### src/rtl/tero_puf_pkg.sv
// Shared types and constants for the TERO PUF scan controller.
// Holds the FSM state encoding, the measurement phase type and the settle length.
package tero_puf_pkg;

    typedef enum logic [2:0] {
        IDLE,
        CLR,
        RUN,
        SETTLE,
        CAPTURE,
        DONE
    } state_t;

    // Phase A measures the even TERO of a pair, phase B the odd one.
    typedef enum logic {
        PHASE_A = 1'b0,
        PHASE_B = 1'b1
    } phase_t;

    // Covers the external counter's synchroniser latency after excitation stops.
    localparam int SETTLE_CYCLES = 2;

endpackage

### src/rtl/tero_scan_ctrl_if.sv
// Host/TERO-array bundle for the scan controller.
// The master side requests scans and supplies counts; the slave side is the controller.
interface tero_scan_ctrl_if #(
    parameter int N_TERO_BITS = 5,
    parameter int N_BITS      = 16,
    parameter int CNT_BITS    = 16
) ();

    logic                         start;
    logic [N_TERO_BITS-1:0]       base_idx;
    logic [CNT_BITS-1:0]          cnt_val;
    logic [N_TERO_BITS-1:0]       tero_sel;
    logic                         tero_en;
    logic                         cnt_clr;
    logic                         busy;
    logic                         done;
    logic [N_BITS-1:0]            response;
    logic [$clog2(N_BITS+1)-1:0]  tie_cnt;

    modport master (
        output start, base_idx, cnt_val,
        input  tero_sel, tero_en, cnt_clr, busy, done, response, tie_cnt
    );

    modport slave (
        input  start, base_idx, cnt_val,
        output tero_sel, tero_en, cnt_clr, busy, done, response, tie_cnt
    );

endinterface

### src/rtl/tero_window_timer.sv
// Loadable down-counter timing the RUN window and the SETTLE gap.
// expire is high while the count sits at zero, i.e. in the last cycle of a loaded interval.
module tero_window_timer #(
    parameter int WIDTH = 11
) (
    input  logic             clk,
    input  logic             reset,
    input  logic             load,
    input  logic [WIDTH-1:0] load_val,
    output logic             expire
);

    logic [WIDTH-1:0] count_q;
    logic [WIDTH-1:0] count_d;

    always_comb begin
        count_d = count_q;
        if (load) begin
            count_d = load_val;
        end else if (count_q != '0) begin
            count_d = count_q - WIDTH'(1);
        end
    end

    always_ff @(posedge clk) begin
        if (reset) begin
            count_q <= '0;
        end else begin
            count_q <= count_d;
        end
    end

    assign expire = (count_q == '0);

endmodule

### src/rtl/tero_scan_ctrl.sv
// TERO PUF scan controller: measures TERO pairs in turn and derives one response bit per pair.
// All outputs are registered from the next-state decode so they change cleanly at the edge.
module tero_scan_ctrl #(
    parameter int N_TERO_BITS   = 5,
    parameter int N_BITS        = 16,
    parameter int WINDOW_CYCLES = 1024,
    parameter int CNT_BITS      = 16
) (
    input  logic            clk,
    input  logic            reset,
    tero_scan_ctrl_if.slave bus
);

    import tero_puf_pkg::*;

    localparam int K_BITS   = (N_BITS > 1) ? $clog2(N_BITS) : 1;
    localparam int TIE_BITS = $clog2(N_BITS + 1);
    localparam int TMR_MAX  = (WINDOW_CYCLES > SETTLE_CYCLES) ? WINDOW_CYCLES : SETTLE_CYCLES;
    localparam int TMR_BITS = $clog2(TMR_MAX + 1);

    state_t                 state_q, state_d;
    phase_t                 phase_q, phase_d;
    logic [K_BITS-1:0]      k_q, k_d;
    logic [N_TERO_BITS-1:0] base_q, base_d;
    logic [N_TERO_BITS-1:0] sel_q, sel_d;
    logic [CNT_BITS-1:0]    count_a_q, count_a_d;
    logic [N_BITS-1:0]      resp_q, resp_d;
    logic [TIE_BITS-1:0]    tie_q, tie_d;
    logic                   en_q, en_d;
    logic                   clr_q, clr_d;
    logic                   busy_q, busy_d;
    logic                   done_q, done_d;

    logic                   tmr_load;
    logic [TMR_BITS-1:0]    tmr_val;
    logic                   tmr_expire;

    // Index arithmetic wraps modulo 2^N_TERO_BITS by truncation.
    function automatic logic [N_TERO_BITS-1:0] sel_of(
        input logic [N_TERO_BITS-1:0] base,
        input logic [K_BITS-1:0]      k,
        input phase_t                 phase
    );
        return base + N_TERO_BITS'({k, phase == PHASE_B});
    endfunction

    tero_window_timer #(
        .WIDTH(TMR_BITS)
    ) u_timer (
        .clk     (clk),
        .reset   (reset),
        .load    (tmr_load),
        .load_val(tmr_val),
        .expire  (tmr_expire)
    );

    always_comb begin
        state_d   = state_q;
        phase_d   = phase_q;
        k_d       = k_q;
        base_d    = base_q;
        sel_d     = sel_q;
        count_a_d = count_a_q;
        resp_d    = resp_q;
        tie_d     = tie_q;
        tmr_load  = 1'b0;
        tmr_val   = '0;

        case (state_q)
            IDLE: begin
                if (bus.start) begin
                    base_d  = bus.base_idx;
                    k_d     = '0;
                    phase_d = PHASE_A;
                    resp_d  = '0;
                    tie_d   = '0;
                    sel_d   = bus.base_idx;
                    state_d = CLR;
                end
            end
            CLR: begin
                tmr_load = 1'b1;
                tmr_val  = TMR_BITS'(WINDOW_CYCLES - 1);
                state_d  = RUN;
            end
            RUN: begin
                if (tmr_expire) begin
                    tmr_load = 1'b1;
                    tmr_val  = TMR_BITS'(SETTLE_CYCLES - 1);
                    state_d  = SETTLE;
                end
            end
            SETTLE: begin
                if (tmr_expire) begin
                    state_d = CAPTURE;
                end
            end
            CAPTURE: begin
                if (phase_q == PHASE_A) begin
                    count_a_d = bus.cnt_val;
                    phase_d   = PHASE_B;
                    sel_d     = sel_of(base_q, k_q, PHASE_B);
                    state_d   = CLR;
                end else begin
                    // A tie leaves the bit at 0 and is reported separately.
                    resp_d[k_q] = (count_a_q > bus.cnt_val);
                    if (count_a_q == bus.cnt_val) begin
                        tie_d = tie_q + TIE_BITS'(1);
                    end
                    if (k_q < K_BITS'(N_BITS - 1)) begin
                        k_d     = k_q + K_BITS'(1);
                        phase_d = PHASE_A;
                        sel_d   = sel_of(base_q, k_q + K_BITS'(1), PHASE_A);
                        state_d = CLR;
                    end else begin
                        state_d = DONE;
                    end
                end
            end
            DONE: begin
                state_d = IDLE;
            end
            default: begin
                state_d = IDLE;
            end
        endcase

        en_d   = (state_d == RUN);
        clr_d  = (state_d == CLR);
        busy_d = (state_d != IDLE);
        done_d = (state_d == DONE);
    end

    always_ff @(posedge clk) begin
        if (reset) begin
            state_q   <= IDLE;
            phase_q   <= PHASE_A;
            k_q       <= '0;
            base_q    <= '0;
            sel_q     <= '0;
            count_a_q <= '0;
            resp_q    <= '0;
            tie_q     <= '0;
            en_q      <= 1'b0;
            clr_q     <= 1'b0;
            busy_q    <= 1'b0;
            done_q    <= 1'b0;
        end else begin
            state_q   <= state_d;
            phase_q   <= phase_d;
            k_q       <= k_d;
            base_q    <= base_d;
            sel_q     <= sel_d;
            count_a_q <= count_a_d;
            resp_q    <= resp_d;
            tie_q     <= tie_d;
            en_q      <= en_d;
            clr_q     <= clr_d;
            busy_q    <= busy_d;
            done_q    <= done_d;
        end
    end

    assign bus.tero_sel = sel_q;
    assign bus.tero_en  = en_q;
    assign bus.cnt_clr  = clr_q;
    assign bus.busy     = busy_q;
    assign bus.done     = done_q;
    assign bus.response = resp_q;
    assign bus.tie_cnt  = tie_q;

endmodule

### src/flat_wrapper.sv
// flat-port wrapper written by rule: the top's interface ports become plain ports
module tero_scan_ctrl_flat import tero_puf_pkg::*;
#(
    parameter int N_TERO_BITS   = 5,
    parameter int N_BITS        = 16,
    parameter int WINDOW_CYCLES = 1024,
    parameter int CNT_BITS      = 16
)
  (clk, reset, bus_start, bus_base_idx, bus_cnt_val, bus_tero_sel, bus_tero_en, bus_cnt_clr, bus_busy, bus_done, bus_response, bus_tie_cnt);
  tero_scan_ctrl_if #(.N_TERO_BITS(N_TERO_BITS), .N_BITS(N_BITS), .CNT_BITS(CNT_BITS)) bus_i ();
  input  logic clk;
  input  logic reset;
  input wire logic [$bits(bus_i.start)-1:0] bus_start;
  input wire logic [$bits(bus_i.base_idx)-1:0] bus_base_idx;
  input wire logic [$bits(bus_i.cnt_val)-1:0] bus_cnt_val;
  output wire logic [$bits(bus_i.tero_sel)-1:0] bus_tero_sel;
  output wire logic [$bits(bus_i.tero_en)-1:0] bus_tero_en;
  output wire logic [$bits(bus_i.cnt_clr)-1:0] bus_cnt_clr;
  output wire logic [$bits(bus_i.busy)-1:0] bus_busy;
  output wire logic [$bits(bus_i.done)-1:0] bus_done;
  output wire logic [$bits(bus_i.response)-1:0] bus_response;
  output wire logic [$bits(bus_i.tie_cnt)-1:0] bus_tie_cnt;
  assign bus_i.start = bus_start;
  assign bus_i.base_idx = bus_base_idx;
  assign bus_i.cnt_val = bus_cnt_val;
  assign bus_tero_sel = bus_i.tero_sel;
  assign bus_tero_en = bus_i.tero_en;
  assign bus_cnt_clr = bus_i.cnt_clr;
  assign bus_busy = bus_i.busy;
  assign bus_done = bus_i.done;
  assign bus_response = bus_i.response;
  assign bus_tie_cnt = bus_i.tie_cnt;
  tero_scan_ctrl #(.N_TERO_BITS(N_TERO_BITS), .N_BITS(N_BITS), .WINDOW_CYCLES(WINDOW_CYCLES), .CNT_BITS(CNT_BITS)) u_core (.clk(clk), .reset(reset), .bus(bus_i));
endmodule
### config.mk
export PLATFORM = ihp-sg13g2
export DESIGN_NAME = tero_scan_ctrl_flat
export DESIGN_NICKNAME = d
export VERILOG_FILES = /design/src/rtl/tero_puf_pkg.sv /design/src/rtl/tero_scan_ctrl_if.sv /design/src/rtl/tero_window_timer.sv /design/src/rtl/tero_scan_ctrl.sv /design/src/flat_wrapper.sv
export SDC_FILE = /design/constraint.sdc
export NUM_CORES = 1
export LEC_CHECK = 0
export BUFFER_PORTS_ARGS = -buffer_cell sg13g2_buf_2
export CAP_MARGIN = 25
export CORE_MARGIN = 24
export CORE_UTILIZATION = 28
export CTS_CLUSTER_DIAMETER = 50
export DETAILED_ROUTE_END_ITERATION = 6
export SLEW_MARGIN = 15
export SYNTH_ARGS = -nofsm -noshare
export SYNTH_HDL_FRONTEND = slang
export SYNTH_SLANG_ARGS = --single-unit
### constraint.sdc
create_clock -name clk -period 1.4 [get_ports clk]
set_input_delay 0.14 -clock clk [delete_from_list [all_inputs] [get_ports clk]]
set_output_delay 0.14 -clock clk [all_outputs]
set_load 0.02 [all_outputs]
# [After elaboration in Yosys (flattened, before gate mapping)]
# Cells that the tools add are included.
# W data, S select, Z words.
[totals] register_bits=70 latch_bits=0 ramBits=0 romBits=0 input_bits=24 out_inout_bits=30 word_cells=84 memories=0
[classes] n_addsub=5 mul=0 n_div=0 order_cmp=4 eq_ne=13 shifts=0 muxes=34 bitwise=1 reduce_logical=14
[ops] op="$mux W16" count=2
[ops] op="$pmux W16 S2" count=1
[ops] op="$mux W5" count=6
[ops] op="$mux W11" count=2
[ops] op="$pmux W11 S2" count=1
[ops] op="$pmux W5 S2" count=2
[ops] op="$bwmux W16" count=1
[ops] op="$eq A16 B16 Y1" count=1
[ops] op="$gt A16 B16 Y1" count=1
[ops] op="$mux W3" count=5
[ops] op="$pmux W3 S5" count=1
[ops] op="$mux W4" count=3
[ops] op="$logic_not A11 Y1" count=1
[ops] op="$reduce_bool A11 Y1" count=1
[ops] op="$sub A11 B1 Y11 const B" count=1
[ops] op="$add A5 B5 Y5" count=2
[ops] op="$eq A3 B2 Y1 const B" count=3
[ops] op="$pmux W4 S2" count=1
[ops] op="$reduce_and A4 Y1" count=2
[ops] op="$eq A3 B1 Y1 const B" count=2
[ops] op="$eq A3 B3 Y1 const B" count=2
[ops] op="$mux W1" count=6
[ops] op="$ne A2 B1 Y1 const B" count=3
[ops] op="$reduce_and A2 Y1" count=3
[ops] op="15 further kinds" count=18

# [Logic depth before layout (Yosys ltp)]
# Gate-level depths: netlist of run 1.
[depth] word_depth=7 mapped_depth=9 mapped_depth_nobuf=6

# [Cells and area by module]
# A second synthesis of run 1 with hierarchy kept.
[unflattened] cells_unflattened=456 hier_area_um2=7175.4
[modules_own_cells] module="tero_scan_ctrl" instances=1 cells_per_inst=384 area_each_um2=6008.8 seq_area_each_um2=2890.3
[modules_own_cells] module="tero_window_timer" instances=1 cells_per_inst=72 area_each_um2=1166.6 seq_area_each_um2=538.9

# [Worst setup path after synthesis of run 1]
# No wires, ideal clock.
[synth_timing] path_type="register to register" from="reg u_core.count_a_q[12]" to="reg u_core.tie_q[4], in the netlist u_core.bus.tie_cnt[4]" setup_ns=0.118 t_arrival_ns=1.136 t_required_ns=1.282 slack_ns=0.146 path_stages_with_launch=8 n_path_buf=1 synth_period_minus_slack_ns=1.254 cell_sequence="dfrbpq_1 > xor2_1 > nor4_2 > nand4_1 > and2_1 > buf_8 > or3_1 > mux2_1"
[synth_via] elab_chain_cells=3
[synth_lines] element="from (decl)" line="tero_scan_ctrl.sv:26" text="logic [CNT_BITS-1:0] count_a_q, count_a_d;"
[synth_lines] element="from (signal assigned)" line="tero_scan_ctrl.sv:154" text="count_a_q <= count_a_d;"
[synth_lines] element="$eq A16 B16 Y1" line="tero_scan_ctrl.sv:107" text="if (count_a_q == bus.cnt_val) begin"
[synth_lines] element="$ne A2 B1 Y1 (no source line)"
[synth_lines] element="$reduce_and A4 Y1 (no source line)"
[synth_lines] element="to (signal assigned)" line="tero_scan_ctrl.sv:156" text="tie_q <= tie_d;"
[synth_lines] element="to (decl)" line="tero_scan_ctrl.sv:28" text="logic [TIE_BITS-1:0] tie_q, tie_d;"
# No other way between the ends.
# A chain may end at the register's enable or synchronous reset.

# [Final worst setup path of run 1]
[layout_timing] from="reg u_core.count_a_q[12]" to="reg u_core.resp_q[7], in the netlist u_core.bus.response[7]"
[layout_via] elab_chain_cells=4
[layout_lines] element="$gt A16 B16 Y1" line="tero_scan_ctrl.sv:106" text="resp_d[k_q] = (count_a_q > bus.cnt_val);"
[layout_lines] element="$bwmux W16" line="tero_scan_ctrl.sv:106"
[layout_lines] element="$mux W16" line="tero_scan_ctrl.sv:99" text="if (phase_q == PHASE_A) begin"
[layout_lines] element="$pmux W16 S2" line="tero_scan_ctrl.sv:69" text="case (state_q)"
[layout_lines] element="to (signal assigned)" line="tero_scan_ctrl.sv:155" text="resp_q <= resp_d;"
[layout_lines] element="to (decl)" line="tero_scan_ctrl.sv:27" text="logic [N_BITS-1:0] resp_q, resp_d;"
# No other way between the ends. The select of a mux whose other input is x is not followed.

==> results.toml, run 1 <==
[sta]
drv_fanout = 1
drv_slew = 0
tightest_slew_ps = 266
relSlewSlack = 0.894
finClkSkew_ps = 6.32
period_share = 0.963
fmax_mhz = 742
finalCriticalPeriod_ps = 1350
finalSetupViolations = 0
report.final.hold_viol_count = 0

[global_route]
grt_usage = 0.0464
grt_max_degree = 17
antenna_found_initial = 0
grt_use_metal4 = 0
use_metal2 = 0.109
top_usage_layer = "Metal2"
grt_pass1_wl_mm = 23.7
grtUsagemetal3 = 0.0794
grt_pass1_vias = 3851
grt_overflow = 0

[synthesis]
synth_top_area_frac = 0.460
synth_compound_area_frac = 0.131
yosysWarnings = 1
syn_area_um2 = 7460
yosysSeqAreaShare = 0.460
synthCells = 486
synth-simple-area-share = 0.279
avgSynthCellArea_um2 = 15.3
synth_comb_area_leader = "simple AND/OR/NAND/NOR gates"
synthMuxAreaShare = 0.0170
ys_seq_elements = 70
synthXorXnorAreaFrac = 0.0545
ys_types = 36
yosys-top-cells-area = "dfrbpq_1, a21oi_1, nand2_1"
ys.flop_type = "dfrbpq_1"
synth_area_leader_cell = "dfrbpq_1"

[critical_path]
cp.buffers_inverters = 4
crit_path_end_kind = "flip-flop"
cp_common_cell = "nor4_2"
critPathTopFamily = "simple AND/OR/NAND/NOR gates"
cp.required_ps = 1570
cp_max_fo = 8
cp_slowest_cell = "nor4_2"
crit_path_start = "u_core.count_a_q[12]$_SDFFE_PP0P_"
slowest_delay_ps = 220
worstPathCellList = "xor2_1 -> nor4_2 -> buf_1 -> inv_1 -> nor4_2 -> nor4_2 -> buf_8 -> buf_8 -> o21ai_1"
r2r-start = "u_core.count_a_q[12]$_SDFFE_PP0P_"
worstSetupPathType = "flip-flop to flip-flop"
cp-start-kind = "flip-flop"
arrival_ps = 1510

[routing]
detail-route-antenna-nets = 0
drt_first_pass_iters = 5
drt_iter0_drc = 159
wire_per_inst_um = 21.4
drcViolationCount = 0
wl_mm = 14.8
via_per_inst = 5.32
vias = 3662

[pwr]
p_sw_frac = 0.190
p_per_area_nw_per_um2 = 638
p_switching_w = 0.00117
power_w = 0.00614
sequentialPowerShare = 0.487
p_leak_nw = 1050
p_clk_frac = 0.400
ir_drop_mv = 7.55
p_int_w = 0.00497
comb_power_share = 0.113

[cts]
cts_root_buffer = "buf_8"
path_clk_slew_ps = 30
cts_buffers = 17
clock_sinks = 70
clkLatencyLatePin_ps = 300
cts_tree = "built"
clk_path_buf_depth = 2
htree_num_levels = 4
ctsHoldBuffers = 0

[cells_and_area]
final_layout_size_suffix_gt1_frac = 0.150
layout_common_cells = "buf_1, tiehi, dfrbpq_1"
design_area_um2 = 9610
final_common_cell = "buf_1"
final-instance-count-excl-fill = 688
area.growth.synth_to_final_pct = 29.0
diodes = 0
layout.nets = 704

[placed_design]
dp.cells = 656
dp.final_hpwl_mm = 11.6
place_congestion = 0.495
post_dp_cell_area_um2 = 8720
portBuffers = 53

[floorplan]
start_util = 0.289
io_pins = 54
core_um2 = 25800
dieArea_um2 = 44600
taps = 0
die_w_um = 211
fp.dieH_um = 211
rows = 42

[hold_path]
min_from = "bus_base_idx[4]"
hold_path_class = "input port to flip-flop"

[status]
status = "finished with violations"
violations = "max-fanout violations"

[flow_run]
drv_cap = 0
-- worst reg2reg max path, delay by kind of cell (launching register included) --
kind	cells	stage delay, ps
AOI/OAI and AO/OA	1	90
DFF	1	190
and+or+nand+nor	3	490
buffers and inverters	4	340
xor gates and xnor gates	1	110
-- final cells by class --
type	count	area (um2)
repair buffers	137	1140
inverters	18	99.8
clock inverters	10	54.4
fillers	1700	16200
multi-input cells	366	3630
flip-flops and latches	70	3430
clock buffers	17	749
tie cells	70	508
-- cell usage after synthesis (2+ instances only) --
| cell | n |
|---|---|
| a22oi_1 | 4 |
| xor2_1 | 21 |
| inv_1 | 17 |
| nor2b_1 | 18 |
| buf_2 | 9 |
| or3_1 | 2 |
| xnor2_1 | 7 |
| nor4_2 | 5 |
| nand4_1 | 13 |
| a21oi_1 | 54 |
| buf_8 | 4 |
| dfrbpq_1 | 70 |
| nand2_1 | 62 |
| and2_1 | 14 |
| nor4_1 | 7 |
| nor3_1 | 14 |
| or2_1 | 4 |
| a221oi_1 | 2 |
| mux2_1 | 7 |
| and3_1 | 2 |
| nand2_2 | 3 |
| nand3b_1 | 7 |
| o21ai_1 | 40 |
| nor2_1 | 31 |
| buf_4 | 3 |
| nand3_1 | 24 |
| nor3_2 | 4 |
| buf_1 | 15 |
| a21o_1 | 4 |
| nand2b_1 | 13 |
-- kinds of logic after synthesis --
family,Yosys count
simple gates,227
compound gates,104
flops,70
buf+inv,49
xor+xnor,28
mux,7
other cells,1
-- registers in the layout (all words and copies together), names as in the netlist, 3 cells and up --
| signal | count |
|---|---|
| u_core.bus.tero_sel | 5 |
| u_core.bus.response | 16 |
| u_core.k_q | 4 |
| u_core.state_q | 3 |
| u_core.count_a_q | 16 |
| u_core.u_timer.count_q | 11 |
| u_core.base_q | 5 |
| u_core.bus.tie_cnt | 5 |
-- path summary, 6_finish.rpt --
| kind | slack, ps | cells past startpoint | endpoint |
|---|---|---|---|
| setup / recovery | 50 | 9 | u_core.bus.response[7]$_SDFFE_PP0P_ |
| hold / removal | 20 | 3 | u_core.base_q[4]$_SDFFE_PP0P_ |
| setup reg to reg | 50 | 9 | u_core.bus.response[7]$_SDFFE_PP0P_ |
| hold reg to reg | 280 | 2 | u_core.u_timer.count_q[10]$_SDFFE_PP0P_ |
-- power by group through the flow --
| stage | clock (W) | sequential, W | combinational (W) |
|---|---|---|---|
| after floorplan | 0 | 0.00300 | 0.000511 |
| after global placement | 0 | 0.00301 | 0.000670 |
| after detailed placement | 0 | 0.00301 | 0.000676 |
| after CTS | 0.00252 | 0.00299 | 0.000679 |
| after global routing | 0.00260 | 0.00300 | 0.000790 |
| final | 0.00245 | 0.00299 | 0.000696 |
-- stage by stage --
stage	hold WS, ps	TNS [ps]	util	setup slack (ps)
global placement	277	0	0.338	51.9
global route	14.7	-235	0.372	-26.7
CTS	11.6	0	0.369	28.3
finish	24.1	0	0.372	52.4
detailed placement	281	0	0.338	4.85
floorplan	246	0	-	146
-- layer usage --
layer / wire, um / vias to the layer above
Metal5: 66 / -
Metal4: 54 / 2
Metal3: 6840 / 15
Metal2: 7790 / 1600
Metal1: - / 2045
-- timing repair --
action	in CTS	in global routing
setup endpoints to repair	0	27
endpoints found under the hold margin	0	0
setup buffers	0	5
resized for setup	0	11
(Power assumes the default switching activity.)
==> run 2, diff against run 1 <==
- GPL_TIMING_DRIVEN: default -> 0
==> run 2 against run 1 <==
The run still ends with max-fanout violations unresolved. Flip-flop and latch count unchanged. Die area unchanged. Setup slack better by 2.1 ps. Sequential share of layout area down 0.80 points. Utilization up 0.98 points. Clock power about the same. Combinational power up 8.0%. Via count up 0.85%. Power up 1.1%. Largest power group unchanged.
==> results.toml, run 2 (synthesized netlist as in run 1, its figures left out) <==
[floorplan]
core_um2 = 25800
fp.dieH_um = 211
die_w_um = 211
rows = 42
io_pins = 54
taps = 0
start_util = 0.289
dieArea_um2 = 44600

[critical_path]
crit_path_end_kind = "flip-flop"
cp_max_fo = 8
worstSetupPathType = "flip-flop to flip-flop"
slowest_delay_ps = 170
cp_slowest_cell = "nand4_1"
cp-start-kind = "flip-flop"
crit_path_start = "u_core.state_q[1]$_SDFF_PP0_"
r2r-start = "u_core.state_q[1]$_SDFF_PP0_"
worstPathCellList = "buf_2 -> nor2_2 -> buf_4 -> buf_8 -> o21ai_1 -> buf_4 -> buf_8 -> nor2_2 -> nand4_1 -> nand3b_1 -> o21ai_1"
cp.required_ps = 1560
cp.buffers_inverters = 5
arrival_ps = 1500
critPathTopFamily = "simple AND/OR/NAND/NOR gates"

[global_route]
grt_usage = 0.0496
grt_pass1_wl_mm = 24.9
grt_max_degree = 17
grt_pass1_vias = 3819
antenna_found_initial = 0
grt_overflow = 0

[cells_and_area]
final_layout_size_suffix_gt1_frac = 0.201
diodes = 0
final_common_cell = "buf_2"
design_area_um2 = 9870
area.growth.synth_to_final_pct = 32.3
layout.nets = 702
layout_common_cells = "buf_2, tiehi, dfrbpq_1"
nFillCells = 1680

[routing]
drt_iter0_drc = 165
wl_mm = 16.1
drcViolationCount = 0
detail-route-antenna-nets = 0
drt_first_pass_iters = 4
via_per_inst = 5.38
wire_per_inst_um = 23.5
vias = 3693

[placed_design]
portBuffers = 52
dp.final_hpwl_mm = 12.2
place_congestion = 0.497
post_dp_cell_area_um2 = 8600

[cts]
cts_tree = "built"
path_clk_slew_ps = 30
htree_num_levels = 4
clock_sinks = 70
cts_buffers = 17
clkLatencyLatePin_ps = 300
clk_path_buf_depth = 2
cts_root_buffer = "buf_8"

[hold_path]
hold_path_class = "input port to flip-flop"
min_from = "bus_base_idx[0]"

[pwr]
p_per_area_nw_per_um2 = 629
ir_drop_mv = 6.19
power_w = 0.00620
p_leak_nw = 1040

[sta]
fmax_mhz = 743
rsz0062_at_grt = "true"
finalSetupViolations = 0
relSlewSlack = 0.894
finClkSkew_ps = 5.14
tightest_slew_ps = 267
drv_slew = 0
period_share = 0.961
holdWs_ps = 32.7
drv_fanout = 1
report.final.hold_viol_count = 0
finalCriticalPeriod_ps = 1350

[flow_run]
drv_cap = 0

[status]
violations = "max-fanout violations"
status = "finished with violations"
-- run 2: cell types whose count changed in the layout (fill, tap and decap cells not counted), moves of 3 or more --
cell,before,now
dfrbpq_1,68,62
buf_16,16,19
buf_2,58,71
buf_4,1,7
dfrbpq_2,2,8
buf_1,76,49
-- run 2: path summary, 6_finish.rpt --
check                                    endpoint  slack (ps)  depth (start not counted)
max          u_core.bus.response[13]$_SDFFE_PP0P_          50                         11
min                 u_core.base_q[0]$_SDFFE_PP0P_          30                          3
max reg2reg  u_core.bus.response[13]$_SDFFE_PP0P_          50                         11
min reg2reg   u_core.bus.response[6]$_SDFFE_PP0P_         280                          2
-- run 2: cell type report --
| type | instances | area, um2 | area share |
|---|---|---|---|
| Tie cell | 70 | 508 | 0.0515 |
| Clock inverter | 10 | 54.4 | 0.00552 |
| Sequential cell | 70 | 3440 | 0.349 |
| Inverter | 18 | 99.8 | 0.0101 |
| Clock buffer | 17 | 749 | 0.0759 |
| Buffer | 28 | 312 | 0.0316 |
| Multi-Input combinational cell | 366 | 3660 | 0.371 |
| Timing Repair Buffer | 107 | 1040 | 0.105 |
-- run 2: tightest hold or removal path, delay by kind of cell --
family / cells / cell delay, ps
buf+inv: 1 / 70
compound gates: 1 / 50
simple gates: 1 / 30
-- run 2: timing repair --
action                                  in CTS  in global routing
hold endpoints to repair                     0                  1
resized for setup                           31                 18
pin swaps                                   17                 21
hold buffers                                 0                  1
setup buffers                               17                 14
endpoints found under the setup margin      41                 46
-- run 2: power breakdown --
part | internal [W] | switching, W
logic | 0.000365 | 0.000387
clock network | 0.00173 | 0.000730
registers | 0.00292 | 0.0000761
total | 0.00501 | 0.00119
-- run 2: per-stage QoR --
step	setup WS (ps)	utilization	TNS, ps	instances
after global placement	-121	0.326	-923	607
final	54.5	0.382	0	686
after detailed placement	-434	0.333	-7810	631
after CTS	2.19	0.376	0	674
after floorplan	146	-	0	555
after global routing	-45.1	0.382	-358	686
-- run 2: metal layers --
metal   wire length [um]  GRT usage  part of all wire  vias up
Metal1                 -          -                 -     2038
Metal2              8490      0.120              0.53     1596
Metal3              7240     0.0825              0.45       59
Metal4               421          0             0.026        0
Metal5                 0          0                 0        -
==> run 3, diff against run 2 <==
- CORE_UTILIZATION: 28 -> 40
- GPL_TIMING_DRIVEN: 0 -> default
==> run 3 against run 2 <==
The run still ends with max-fanout violations unresolved. Clock power is 41% lower. Cell count is 0.73% lower. Utilization rose by 14 points.
==> results.toml, run 3 (synthesized netlist as in run 1, its figures left out) <==
[status]
status = "finished with violations"
violations = "max-fanout violations"

[routing]
wire_per_inst_um = 21.4
wl_mm = 14.6
vias = 3710
topRoutingLayerUsed = "Metal5"
drt_first_pass_iters = 4
via_per_inst = 5.45
wl_metal3_mm = 6.28
drcViolationCount = 0
drt_iter0_drc = 122
metal2_length_mm = 8.11
detail-route-antenna-nets = 0
wl_metal4_um = 199

[sta]
tightest_slew_ps = 273
drv_fanout = 1
report.final.hold_viol_count = 0
fmax_mhz = 751
finalCriticalPeriod_ps = 1330
drv_slew = 0
tns_ps = 0
relSlewSlack = 0.891
finClkSkew_ps = 6.35
rsz0062_at_grt = "true"
period_share = 0.951
finalSetupViolations = 0

[critical_path]
cp_max_fo = 6
worstPathCellList = "dlygate4sd3_1 -> buf_2 -> xor2_1 -> nor4_2 -> nand4_1 -> buf_4 -> and2_2 -> or3_1 -> mux2_1"
cp.required_ps = 1620
slowest_delay_ps = 370
crit_path_end_kind = "flip-flop"
cp-start-kind = "input port"
cp_slowest_cell = "dlygate4sd3_1"
worstSetupPathType = "input port to flip-flop"
r2r_setup_slack_ps = 110
arrival_ps = 1550

[floorplan]
taps = 0
rows = 35
dieArea_um2 = 34000
io_pins = 54
core_um2 = 18000
die_w_um = 185
start_util = 0.413
fp.dieH_um = 185

[pwr]
p_sw_frac = 0.200
sequentialPowerShare = 0.578
p_leak_nw = 582
power_w = 0.00516
comb_power_share = 0.140
ir_drop_mv = 6.48
p_clk_frac = 0.283
p_per_area_nw_per_um2 = 553
p_switching_w = 0.00103
p_int_w = 0.00413

[global_route]
grt_pass1_vias = 3762
grt_pass1_wl_mm = 23.9
grt_overflow = 0
grt_max_degree = 17
antenna_found_initial = 0
grt_usage = 0.0606

[placed_design]
portBuffers = 53
dp.final_hpwl_mm = 11.4
place_congestion = 0.487

[cts]
cts_buffers = 17
htree_num_levels = 4
cts_tree = "built"
clock_sinks = 70
clk_path_buf_depth = 2
clkLatencyLatePin_ps = 330
cts_root_buffer = "buf_4"
path_clk_slew_ps = 30

[flow_run]
drv_cap = 0

[cells_and_area]
layout_common_cells = "tiehi, dfrbpq_1, buf_2"
final_layout_size_suffix_gt1_frac = 0.150
layout.nets = 697
area.growth.synth_to_final_pct = 25.1
final_common_cell = "tiehi"
nFillCells = 1073
diodes = 0

[hold_path]
hold_path_class = "input port to flip-flop"
-- run 3: cell count changes in the layout (fill, tap and decap cells not counted), sizes merged --
cell / change
dlygate4sd3: +17
dlygate4sd2: +1
buf: -23
-- run 3: metrics by stage --
stage / setup WS [ps] / std cells / area (um2) / util / hold slack [ps]
after floorplan: 146 / 555 / 7960 / - / 246
after global placement: 66.1 / 635 / 8550 / 0.474 / 273
after detailed placement: 60.1 / 635 / 8550 / 0.474 / 285
after CTS: 41.9 / 681 / 9310 / 0.516 / 54.8
after global routing: -1.12 / 681 / 9330 / 0.517 / 48.9
final: 68.8 / 681 / 9330 / 0.517 / 71.8
-- run 3: power by group through the flow --
stage	Sequential [W]	Combinational (W)	Clock [W]
after floorplan	0.00300	0.000511	0
after global placement	0.00300	0.000658	0
after detailed placement	0.00301	0.000677	0
after CTS	0.00298	0.000713	0.00150
after global routing	0.00299	0.000813	0.00158
final	0.00298	0.000720	0.00146
-- run 3: area by class of cell --
cell class	count	area, um2	area share
flip-flops and latches	70	3430	0.368
multi-input cells	366	3600	0.386
clock inverters	10	54.4	0.00584
inverters	18	99.8	0.0107
repair buffers	130	1240	0.133
clock buffers	17	392	0.0420
tie cells	70	508	0.0545
-- run 3: worst paths after layout --
check / startpoint / depth (start not counted) / end
setup / recovery: bus_cnt_val[10] / 9 / u_core.bus.tie_cnt[4]$_SDFFE_PP0P_
hold / removal: reset / 3 / u_core.bus.tie_cnt[4]$_SDFFE_PP0P_
setup reg to reg: u_core.count_a_q[9]$_SDFFE_PP0P_ / 7 / u_core.bus.tie_cnt[4]$_SDFFE_PP0P_
hold reg to reg: u_core.bus.response[11]$_SDFFE_PP0P_ / 2 / u_core.bus.response[11]$_SDFFE_PP0P_
-- run 3: metal layers --
| layer | GRT usage | vias up |
|---|---|---|
| Metal1 | - | 2032 |
| Metal2 | 0.155 | 1611 |
| Metal3 | 0.0941 | 65 |
| Metal4 | 0 | 2 |
| Metal5 | 0 | - |
-- run 3: critical path, delay by kind of cell --
kind	cells	cell delay, ps
XOR/XNOR	1	110
buffers and inverters	3	580
multiplexers	1	130
AND/OR/NAND/NOR	4	590
-- run 3: repair_timing --
action / CTS / global route
resized for setup: 0 / 11
endpoints found under the hold margin: 19 / 0
setup buffers: 0 / 2
hold buffers: 19 / 0
setup endpoints to repair: 0 / 29
